`config.mk`:
```
export PLATFORM = ihp-sg13g2
export DESIGN_NAME = exec_hazard_ctrl
export DESIGN_NICKNAME = d
export VERILOG_FILES = /design/src/rtl/exec_hazard_ctrl_pkg.sv /design/src/rtl/exec_hazard_ctrl_load_use.sv /design/src/rtl/exec_hazard_ctrl.sv
export SDC_FILE = /design/constraint.sdc
export NUM_CORES = 1
export LEC_CHECK = 0
export BUFFER_PORTS_ARGS = -buffer_cell sg13g2_buf_2
export CORE_UTILIZATION = 50
export CTS_CLUSTER_DIAMETER = 120
export DETAILED_ROUTE_END_ITERATION = 12
export GPL_TIMING_DRIVEN = 0
export PLACE_DENSITY = 0.74
export SETUP_SLACK_MARGIN = 0.05
export SYNTH_ARGS = -nofsm -noshare
export SYNTH_HDL_FRONTEND = slang
export SYNTH_SLANG_ARGS = --single-unit
```
`constraint.sdc`:
```
create_clock -name clk -period 2.02 [get_ports clk]
set_input_delay 0.303 -clock clk [delete_from_list [all_inputs] [get_ports clk]]
set_output_delay 0.303 -clock clk [all_outputs]
set_load 0.01 [all_outputs]
```
`src/rtl/exec_hazard_ctrl_pkg.sv`:
```
// Shared encodings for the execute-stage hazard controller.
package exec_hazard_ctrl_pkg;
  localparam logic [1:0] MEM_NONE  = 2'b00;
  localparam logic [1:0] MEM_LOAD  = 2'b01;
  localparam logic [1:0] MEM_STORE = 2'b10;

  localparam int REG_W = 5;

  typedef enum logic [1:0] {
    ST_IDLE,
    ST_MEM_WAIT,
    ST_FLUSH
  } state_e;
endpackage

```
`src/rtl/exec_hazard_ctrl_load_use.sv`:
```
// Combinational load-use hazard compare between the execute and decode instructions.
module load_use_detect
  import exec_hazard_ctrl_pkg::*;
(
  input  logic [REG_W-1:0] ex_rd,
  input  logic             ex_is_load,
  input  logic [REG_W-1:0] dec_rs1,
  input  logic [REG_W-1:0] dec_rs2,
  input  logic             dec_uses_rs1,
  input  logic             dec_uses_rs2,
  output logic             hazard
);
  logic rs1_hit, rs2_hit;

  always_comb begin
    rs1_hit = dec_uses_rs1 && (dec_rs1 == ex_rd);
    rs2_hit = dec_uses_rs2 && (dec_rs2 == ex_rd);
    // x0 is never written, so a load to it cannot create a dependency
    hazard  = ex_is_load && (ex_rd != '0) && (rs1_hit || rs2_hit);
  end
endmodule

```
`src/rtl/exec_hazard_ctrl.sv`:
```
// Execute-stage sequencing: memory handshake stalls, redirect flush timing,
// load-use bubbles and a saturating stall-cycle counter.
module exec_hazard_ctrl
  import exec_hazard_ctrl_pkg::*;
#(
  parameter int FLUSH_CYCLES = 2,
  parameter int MEM_TIMEOUT  = 255
) (
  input  logic             clk,
  input  logic             rst,
  input  logic [1:0]       memOp,
  input  logic             memAck,
  input  logic             pcSel,
  input  logic [REG_W-1:0] exRd,
  input  logic             exIsLoad,
  input  logic [REG_W-1:0] decRs1,
  input  logic [REG_W-1:0] decRs2,
  input  logic             decUsesRs1,
  input  logic             decUsesRs2,
  output logic             memReq,
  output logic             holdEX,
  output logic             holdFD,
  output logic             bubble,
  output logic             flushFD,
  output logic             memErr,
  output logic [31:0]      stallCycles
);
  localparam int              TO_W       = $clog2(MEM_TIMEOUT + 1);
  localparam logic [2:0]      FLUSH_INIT = 3'(FLUSH_CYCLES - 1);
  localparam logic [TO_W-1:0] TO_LIMIT   = TO_W'(MEM_TIMEOUT);

  state_e            state_q, state_d;
  logic [2:0]        flush_cnt_q, flush_cnt_d;
  logic [TO_W-1:0]   to_cnt_q, to_cnt_d;
  logic              mem_err_q, mem_err_d;
  logic [31:0]       stall_q, stall_d;
  logic              mem_pend, hazard;

  load_use_detect u_lud (
    .ex_rd        (exRd),
    .ex_is_load   (exIsLoad),
    .dec_rs1      (decRs1),
    .dec_rs2      (decRs2),
    .dec_uses_rs1 (decUsesRs1),
    .dec_uses_rs2 (decUsesRs2),
    .hazard       (hazard)
  );

  assign mem_pend = (memOp == MEM_LOAD) || (memOp == MEM_STORE);

  always_comb begin
    state_d     = state_q;
    flush_cnt_d = flush_cnt_q;
    to_cnt_d    = to_cnt_q;
    mem_err_d   = mem_err_q;
    memReq      = 1'b0;
    holdEX      = 1'b0;
    holdFD      = 1'b0;
    bubble      = 1'b0;
    flushFD     = 1'b0;
    case (state_q)
      ST_IDLE: begin
        if (mem_pend) begin
          memReq = 1'b1;
          if (!memAck) begin
            holdEX   = 1'b1;
            holdFD   = 1'b1;
            to_cnt_d = '0;
            state_d  = ST_MEM_WAIT;
          end
        end else if (pcSel) begin
          flushFD = 1'b1;
          if (FLUSH_CYCLES > 1) begin
            flush_cnt_d = FLUSH_INIT;
            state_d     = ST_FLUSH;
          end
        end else if (hazard) begin
          holdFD = 1'b1;
          bubble = 1'b1;
        end
      end
      ST_MEM_WAIT: begin
        if (memAck) begin
          memReq  = 1'b1;
          state_d = ST_IDLE;
        end else if (to_cnt_q == TO_LIMIT) begin
          // abandon: request dropped and holds released in this cycle
          mem_err_d = 1'b1;
          state_d   = ST_IDLE;
        end else begin
          memReq   = 1'b1;
          holdEX   = 1'b1;
          holdFD   = 1'b1;
          to_cnt_d = to_cnt_q + 1'b1;
        end
      end
      ST_FLUSH: begin
        flushFD     = 1'b1;
        flush_cnt_d = flush_cnt_q - 3'd1;
        if (flush_cnt_q <= 3'd1) state_d = ST_IDLE;
      end
      default: state_d = ST_IDLE;
    endcase
    stall_d = (holdFD && (stall_q != 32'hFFFF_FFFF)) ? stall_q + 32'd1 : stall_q;
  end

  always_ff @(posedge clk) begin
    if (rst) begin
      state_q     <= ST_IDLE;
      flush_cnt_q <= '0;
      to_cnt_q    <= '0;
      mem_err_q   <= 1'b0;
      stall_q     <= '0;
    end else begin
      state_q     <= state_d;
      flush_cnt_q <= flush_cnt_d;
      to_cnt_q    <= to_cnt_d;
      mem_err_q   <= mem_err_d;
      stall_q     <= stall_d;
    end
  end

  assign memErr      = mem_err_q;
  assign stallCycles = stall_q;
endmodule

```
* Word-level counts from Yosys, hierarchy flattened
Cells that the tools add are included.
** Word-level totals
- Bits of input ports :: 24
- Bits in registers :: 46
- Output and inout port bits :: 38
- Memories kept :: 0
- Bits in latches :: 0
- Logic and storage cells :: 75
- RAM bits :: 0
- ROM bits :: 0
** Operators by class
- Shifts and indexed selects :: 0
- Muxes and demuxes :: 32
- Multipliers :: 0
- Bitwise logic cells :: 1
- Divide/modulo/power cells :: 0
- Order comparisons :: 1
- Equality and inequality tests :: 18
- $add $sub $neg :: 3
- Reduce and logical (&&, ||, !) cells :: 15
** Operators by type and width (number)
- adder 32 x 1 -> 32 bit, second input constant :: 1
- 2-to-1 mux 8 bit :: 4
- != test 32 bit, second input constant :: 1
- case mux 8 bit (2 select lines) :: 1
- != test 2 bit, second input constant :: 7
- 2-to-1 mux 1 bit :: 13
- 2-to-1 mux 2 bit :: 6
- == test 5 bit :: 2
- != test 3 bit, second input constant :: 3
- adder 8 x 1 -> 8 bit, second input constant :: 1
- == test 8 bit, second input constant :: 1
- case mux 1 bit (2 select lines) :: 4
- 2-to-1 mux 3 bit :: 2
- case mux 2 bit (3 select lines) :: 1
- case mux 3 bit (2 select lines) :: 1
- AND reduction 3 bit :: 2
- logical AND 1 bit :: 5
- AND reduction 5 bit :: 1
- nonzero test 5 bit :: 1
- == test 2 x 1 -> 1 bit, second input constant :: 2
- == test 2 bit, second input constant :: 2
- AND reduction 4 bit :: 1
- nonzero test 2 bit :: 2
- less-or-equal comparator 3 x 1 -> 1 bit, second input constant :: 1
- other kinds (4) :: 5

* Logic depth before layout (Yosys ltp)
Gate-level depths: netlist of run 1.
- Word-level depth :: 9
- Depth in mapped cells :: 9
- Depth with buffers taken out :: 7

* Cells and area by module
A second synthesis of run 1 with hierarchy kept.
** Second synthesis, totals
- Cells, all modules :: 340
- Area total of the unflattened synthesis :: 5337.9 sq um
** By module, submodules not included
- exec_hazard_ctrl :: area an instance 5096.6 sq um, instances 1, sequential area each 2253.5 sq um, cells an instance 323
- load_use_detect :: area an instance 241.3 sq um, instances 1, sequential area each 0.0 sq um, cells an instance 17

* Worst setup path after synthesis of run 1
No wires, ideal clock.
- Path kind :: input port to flip-flop
- From :: in memOp[0]
- To :: reg stall_q[20] (netlist: stallCycles[20])
- Path slack :: 612 ps
- Buffers on the path :: 2
- Stages :: 8
- Library setup time :: 122 ps
- Data required time :: 1898 ps
- Data arrival time :: 1286 ps
- Cell sequence :: xnor2_1 > and4_1 > nand2_1 > o21ai_1 > buf_2 > buf_4 > nor2b_1 > mux2_1
** Between the ends
- Word-level cells in the longest chain between the ends :: 5
- Elaborated cells on any way between the ends :: 6
- Classes of those cells :: eq/ne: 2; mux: 2; reduce/logical: 2
** Ends and longest elaborated chain
- start, declared :: RTL line exec_hazard_ctrl.sv:11 : input logic [1:0] memOp,
- == test 2 x 1 -> 1 bit or == test 2 bit (tied branches) :: RTL line exec_hazard_ctrl.sv:49 : assign mem_pend = (memOp == MEM_LOAD) || (memOp == MEM_STORE);
- logical OR 1 bit * :: RTL line exec_hazard_ctrl.sv:49
- 2-to-1 mux 1 bit * :: RTL line exec_hazard_ctrl.sv:63 : if (mem_pend) begin
- case mux 1 bit (2 select lines) * :: RTL line exec_hazard_ctrl.sv:61 : case (state_q)
- logical AND 1 bit * :: RTL line exec_hazard_ctrl.sv:104 : stall_d = (holdFD && (stall_q != 32'hFFFF_FFFF)) ? stall_q + 32'd1 : stall_q;
- end signal, assigned :: RTL line exec_hazard_ctrl.sv:119 : stall_q <= stall_d;
- end, declared :: RTL line exec_hazard_ctrl.sv:36 : logic [31:0] stall_q, stall_d;
Every way passes the cells marked *; elsewhere a longest branch is shown, timed or not.
A chain may end at the register's enable or synchronous reset.

* Worst setup path after layout of run 1
- From :: reg to_cnt_q[1]
- To :: out holdFD
** Between the ends
- Word-level cells in the longest chain between the ends :: 4
** Ends and longest elaborated chain
- start, declared :: RTL line exec_hazard_ctrl.sv:34 : logic [TO_W-1:0] to_cnt_q, to_cnt_d;
- start signal, assigned :: RTL line exec_hazard_ctrl.sv:117 : to_cnt_q <= to_cnt_d;
- == test 8 bit :: RTL line exec_hazard_ctrl.sv:86 : end else if (to_cnt_q == TO_LIMIT) begin
- 2-to-1 mux 1 bit :: RTL line exec_hazard_ctrl.sv:86
- 2-to-1 mux 1 bit :: RTL line exec_hazard_ctrl.sv:83 : if (memAck) begin
- case mux 1 bit (2 select lines) :: RTL line exec_hazard_ctrl.sv:61
- end, declared :: RTL line exec_hazard_ctrl.sv:22 : output logic holdFD,
No other way between the ends.

==> results.md, run 1 <==
- Global-route wire length before repair: 15.78 mm
- TritonCTS buffer count: 9
- Crit path launch type: flop
- Residual DRC count: 0
- Final Skew: 0.004188 ns
- GR Util All Layers: 7.747%
- Cell area after synthesis: 0.004984 sq mm
- Vias in the first global route: 2503
- Worst-path clk slew: 0.04 ns
- Metal4 WL: 373 um
- WL/cell: 22.19 um
- Status: finished, final reports clean
- Register bit total from synthesis: 46
- Antenna violations before repair: 0
- P per Cell Area: 288.1 mW/mm^2
- Mapped Cells: 315
- # diodes: 0
- Vias: 2572
- Net Switching: 296.0 uW
- CP max FO: 8
- DRT Metal2 WL: 5.618 mm
- Core area: 0.009765 sq mm
- Slew @ Worst Pin: 0.3302 ns
- Required @ worst endpoint: 1.72 ns
- Share of layout cells above drive strength 1: 18.75%
- Comb power frac: 8.4%
- Clock network fraction of design power: 20.9%
- Die X: 134.8 um
- Post-placement cell count: 434
- CTS tree: done
- Register area share after synthesis: 45.21%
- Setup WS post-layout: 0.2089 ns
- Synth cell types: 33
- Pre-antenna DRT Iters: 4
- Worst skew pair latency: 0.23 ns
- Die area: 0.01818 sq mm
- Area Overhead vs Synth: 23.01%
- Largest net degree at the start of global routing: 9
- Hold WS: 0.2895 ns
- Vias/cell: 5.741
- Clk root buf: buf_4
- Min Tclk post-route: 1.811 ns
- Pleak: 247.1 nW
- Port Buffers: 60
- Pint: 1.470 mW
- Worst path cell trace: and3_1 -> buf_2 -> nand4_1 -> nand2_2 -> buf_4 -> o21ai_1 -> buf_2 -> buf_2 -> buf_2 -> buf_2
- Row cnt: 26
- Pins over their slew limit: 0
- RePlAce Congestion: 0.4970
- Chip height: 134.8 um
- Antenna-violating nets left: 0
- Clock Path Buffers: 2
- Worst hold path type: flop to flop
- Yosys Warn Count: 1
- Max-Cap Viols: 0
- Post-Syn Area per Cell: 15.82 sq um
- CP Capture Type: output pin
- CTS Hold Bufs: 0
- Critical path class: flop to output pin
- Starting Density: 51.04%
- CP max-delay cell: dfrbpq_1
- Relative slew slack: 86.83%
- N_taps: 0
- Pins over their fanout limit: 0
- Sw frac: 16.76%
- IO Count: 62
- Setup TNS: 0 ns
- Final #Nets: 472
- Final setup viols: 0
- Worst path max stage delay: 0.22 ns
- F_max: 552.2 MHz
- Tot Pwr: 1.766 mW
- Sequential power share: 70.7%
- Final Cycle Share: 89.66%
- Crit path DAT: 1.51 ns
- Maximum vdd drop: 2255 uV
- Pre-CTS WS: 0.05117 ns
- RSZ-0062 raised after global routing: no
- CTS H-tree lvls: 3
- Grt ovf: 0
- Final wirelength: 9.941 mm
- Hpwl dp: 7.951 mm
- Top cell by count, worst path: buf_2
- Layout fillers: 540
- Iter 0 DRT Violations: 194
- Final Hold Fails: 0
- CTS Sinks: 46
- Finished Layout Cells: 448
- WL Metal3: 3.949 mm
[state kept, by name (all words and copies together) (netlist names)]
name / cells
memErr: 1
flush_cnt_q: 3
state_q: 2
to_cnt_q: 8
stallCycles: 32
[what timing repair did]
action                                  CTS  global route
gates resized for setup                   1             3
endpoints found under the setup margin    1             2
gates cloned                              0             0
endpoints found under the hold margin     0             0
setup buffers                             0             3
pin swaps                                 0             2
[metal layers]
| metal | global-route usage [%] | up-vias | share of wire (%) |
|---|---|---|---|
| Metal5 | 0 | - | 0 |
| Metal4 | 0 | 0 | 3.8 |
| Metal3 | 10.71 | 58 | 40 |
| Metal2 | 21.61 | 1146 | 57 |
| Metal1 | - | 1368 | - |
[power groups by stage]
stage	Combinational, mW	Sequential [mW]	Clock (mW)
3_5_place_dp	0.146	1.27	0
3_3_place_gp	0.133	1.27	0
6_report	0.148	1.25	0.369
5_1_grt	0.166	1.25	0.419
2_1_floorplan	0.0882	1.26	0
4_1_cts	0.147	1.25	0.383
[critical path, delay by kind of cell, from the launching register on]
kind | cells | cell delay (ns)
flip-flops | 1 | 0.22
AND/OR/NAND/NOR | 3 | 0.38
buffers and inverters | 6 | 0.64
AO/OA/AOI/OAI | 1 | 0.05
[synthesized netlist by cell type]
library cell,count,area [sq um]
or4_1,1,14.52
a21oi_2,1,14.52
a21oi_1,25,226.8
nor3_2,1,16.33
nand3b_1,2,25.40
buf_4,1,14.52
nand4_1,19,206.8
a221oi_1,4,58.06
tiehi,1,7.258
and4_1,7,101.6
and3_1,7,88.91
xnor2_1,4,58.06
buf_1,8,58.06
mux2_1,18,326.6
dfrbpq_1,46,2253
nand2b_1,1,9.072
nor4_1,3,32.66
a22oi_1,3,32.55
nand2_2,2,21.77
a21o_1,7,88.91
nor2b_1,26,235.9
o21ai_1,8,72.58
nor3_1,12,108.9
nor4_2,1,21.77
xor2_1,8,116.1
inv_1,17,92.53
nand2_1,4,29.03
or2_1,3,27.22
buf_8,1,23.59
and2_1,12,108.9
nand3_1,18,163.3
nor2_1,39,283.0
buf_2,5,45.36
[path summary, 6_finish.rpt]
check / startpoint / end / slack (ns) / cells past startpoint
setup reg to reg: stallCycles[3] / stallCycles[23] / 0.26 / 8
setup / recovery: to_cnt_q[1] / holdFD / 0.21 / 10
hold / removal: memErr / memErr / 0.29 / 2
hold reg to reg: memErr / memErr / 0.29 / 2
[per-stage QoR]
stage	area, sq um	util [%]
after global placement	5855	59.96
final	6131	62.78
after floorplan	5311	-
after global routing	6131	62.78
after CTS	6100	62.47
after detailed placement	5957	61.00
[cell families after synthesis]
| group | Yosys count | share of synthesized area (%) |
|---|---|---|
| and+or+nand+nor | 158 | 30.00 |
| buffers and inverters | 32 | 4.696 |
| other | 1 | 0.1456 |
| AOI/OAI and AO/OA | 48 | 9.900 |
| muxes | 18 | 6.553 |
| DFF | 46 | 45.21 |
| xor gates and xnor gates | 12 | 3.495 |
[placed cells by master (no fill, tap or decap), types with 2 or more instances in the layout]
cell type  Yosys  routed
nand4_1       19      19
a221oi_1       4       4
nor3_1        12      12
and4_1         7       7
nand3b_1       2       2
buf_1          8      23
a22oi_1        3       3
buf_4          1      11
dfrbpq_1      46      45
and2_1        12      12
nor4_1         3       3
and3_1         7       7
or2_1          3       3
nand2_2        2       2
xor2_1         8       8
inv_1         17      19
mux2_1        18      18
a21o_1         7       7
nand3_1       18      18
a21oi_1       25      25
nor2_1        39      39
nor2b_1       26      26
o21ai_1        8       8
buf_2          5      66
xnor2_1        4       4
nand2_1        4       4
tiehi          1      46
[layout make-up]
class / instances / area, sq um / area share [%]
Clock inverter: 2 / 10.89 / 0.1776
Sequential cell: 46 / 2255 / 36.79
Tie cell: 46 / 333.8 / 5.445
Timing Repair Buffer: 77 / 676.8 / 11.04
Multi-Input combinational cell: 236 / 2489 / 40.60
Clock buffer: 9 / 130.6 / 2.131
Inverter: 17 / 92.53 / 1.509
Buffer: 15 / 141.5 / 2.308
(Power assumes the default switching activity.)
==> run 2: changes to the inputs <==
--- a/config.mk
+++ b/config.mk
@@ -6,6 +6,7 @@
 export NUM_CORES = 1
 export LEC_CHECK = 0
 export BUFFER_PORTS_ARGS = -buffer_cell sg13g2_buf_2
+export CORE_MARGIN = 22
 export CORE_UTILIZATION = 50
 export CTS_CLUSTER_DIAMETER = 120
 export DETAILED_ROUTE_END_ITERATION = 12
==> run 2 against run 1 <==
Compared with the run above:
- critical path depth unchanged
- critical path type unchanged
- final cell count fell by 0.45%
- via count is 3.1% lower
- routed wire length increased by 1.5%
- global-route usage shrank 0.79 points
- sequential power about the same
- highest routed layer unchanged
- clock power about the same
- total power about the same
- critical endpoint unchanged
- design area decreased by 0.24%
- combinational power about the same
==> results.md, run 2 (synthesis gave the netlist of run 1 again) <==
- Max FFs per register: 32
- Clk root buf: buf_4
- Chip height: 143.8 um
- WL/cell: 22.63 um
- CTS H-tree lvls: 3
- Commonest non-fill, non-tap cell in the layout: buf_2
- Vias/cell: 5.587
- Net Switching: 296.7 uW
- Pre-antenna DRT Iters: 4
- Starting Density: 51.04%
- Grt ovf: 0
- Worst path max stage delay: 0.22 ns
- Worst hold path type: flop to flop
- Crit path launch type: flop
- Core area: 0.009765 sq mm
- Sw frac: 16.79%
- Share of layout cells above drive strength 1: 18.83%
- Final Hold Fails: 0
- Clock Path Buffers: 2
- Status: finished, final reports clean
- Antenna violations before repair: 0
- Maximum vdd drop: 3749 uV
- Top cell by count, worst path: buf_2
- CP max FO: 8
- F_max: 547.5 MHz
- N_taps: 0
- Area Overhead vs Synth: 22.72%
- Final wirelength: 10.09 mm
- GR Util All Layers: 6.958%
- Min Tclk post-route: 1.826 ns
- Most frequent cells in the layout: 66 x buf_2, 46 x tiehi, 45 x dfrbpq_1
- Setup TNS: 0 ns
- Slew @ Worst Pin: 0.3506 ns
- Vias: 2492
- IO Count: 62
- R2r startpoint: stallCycles[11]
- Reg2reg end: stallCycles[23]
- Layout fillers: 521
- RSZ-0062 raised after global routing: no
- Final Skew: 0.005497 ns
- Required @ worst endpoint: 1.72 ns
- Vias in the first global route: 2536
- Pins over their slew limit: 0
- Pleak: 253.7 nW
- Port Buffers: 60
- Largest net degree at the start of global routing: 9
- Pins over their fanout limit: 0
- Critical path class: flop to output pin
- Hold WS: 0.2871 ns
- Relative slew slack: 86.02%
- CTS tree: done
- # diodes: 0
- Worst skew pair latency: 0.23 ns
- CP max-delay cell: dfrbpq_1
- Crit path max-delay family: buffers and inverters
- Sequential power share: 70.7%
- CP Buf/Inv Count: 6
- Post-route cell area: 0.006116 sq mm
- P per Cell Area: 288.9 mW/mm^2
- Hpwl dp: 8.121 mm
- Global-route wire length before repair: 15.96 mm
- Die area: 0.02069 sq mm
- Comb power frac: 8.4%
- Row cnt: 26
- Flop2flop setup slack: 0.19 ns
- CTS Sinks: 46
- Final setup viols: 0
- Placed cell areas: 0.005957 sq mm
- Worst path cell trace: and3_1 -> buf_2 -> nand4_1 -> nand2_2 -> buf_4 -> o21ai_1 -> buf_2 -> buf_2 -> buf_2 -> buf_2
- Beginning of the worst hold path: memErr
- Antenna-violating nets left: 0
- Crit. Startpoint: to_cnt_q[1]
- Final Cycle Share: 90.42%
- Iter 0 DRT Violations: 120
- CP Capture Type: output pin
- R2R depth: 8
- Residual DRC count: 0
- Worst-path clk slew: 0.04 ns
- RePlAce Congestion: 0.4956
- Final #Nets: 470
- Die X: 143.8 um
- TritonCTS buffer count: 9
- Max-Cap Viols: 0
- CP endpoint: holdFD
- Crit. path cell count: 10
- Crit path DAT: 1.52 ns
- Clock network fraction of design power: 20.9%
- Pint: 1.470 mW
[run 2: changes by cell type in the layout (fill, tap and decap cells not counted)]
cell   delta
buf_1     -2
[run 2: how the worst min path moves through the flow]
stage                      end  slack, ns  cells after the start
4_1_cts                 memErr       0.29                      2
6_report                memErr       0.29                      2
3_5_place_dp            memErr       0.28                      2
3_3_place_gp            memErr       0.27                      2
5_1_grt        stallCycles[11]       0.31                      3
2_1_floorplan      to_cnt_q[7]       0.27                      2
[run 2: metal layers]
metal	part of all wire [%]	vias up	track usage (%)	wire length, um
Metal5	0	-	0	0
Metal4	2.5	0	0	249
Metal3	39	45	9.625	3928
Metal2	59	1081	19.48	5913
Metal1	-	1366	-	-
[run 2: cell type report]
| type | instances | area (sq um) | share of cell area, % |
|---|---|---|---|
| Buffer | 15 | 141.5 | 2.314 |
| Clock buffer | 9 | 130.6 | 2.136 |
| Clock inverter | 2 | 10.89 | 0.1780 |
| Inverter | 17 | 92.53 | 1.513 |
| Multi-Input combinational cell | 236 | 2489 | 40.70 |
| Sequential cell | 46 | 2255 | 36.87 |
| Tie cell | 46 | 333.8 | 5.458 |
| Timing Repair Buffer | 75 | 662.3 | 10.83 |
[run 2: what timing repair did]
item,in CTS,in global routing
hold buffers,0,0
setup buffers,0,1
gates resized for setup,1,3
pin swaps,0,1
setup endpoints to repair,1,1
[run 2: worst min-delay path, stage by stage (launching register included)]
cell      delay, ns
dfrbpq_1       0.18
a21oi_1        0.04
nor2_1         0.03
[run 2: stage by stage]
| step | instances | total power [mW] | setup WS (ns) | utilization (%) |
|---|---|---|---|---|
| after global routing | 446 | 1.829 | 0.06454 | 62.63 |
| after floorplan | 360 | 1.353 | 0.6118 | - |
| after global placement | 420 | 1.400 | 0.2944 | 59.96 |
| final | 446 | 1.767 | 0.1935 | 62.63 |
| after detailed placement | 434 | 1.412 | 0.08893 | 61.00 |
| after CTS | 445 | 1.777 | 0.06492 | 62.47 |
[run 2: power by group through the flow]
stage / Combinational [mW] / Clock [mW] / Sequential, mW
6_report: 0.149 / 0.369 / 1.25
5_1_grt: 0.166 / 0.414 / 1.25
4_1_cts: 0.147 / 0.381 / 1.25
3_5_place_dp: 0.146 / 0 / 1.27
3_3_place_gp: 0.134 / 0 / 1.27
2_1_floorplan: 0.0882 / 0 / 1.26
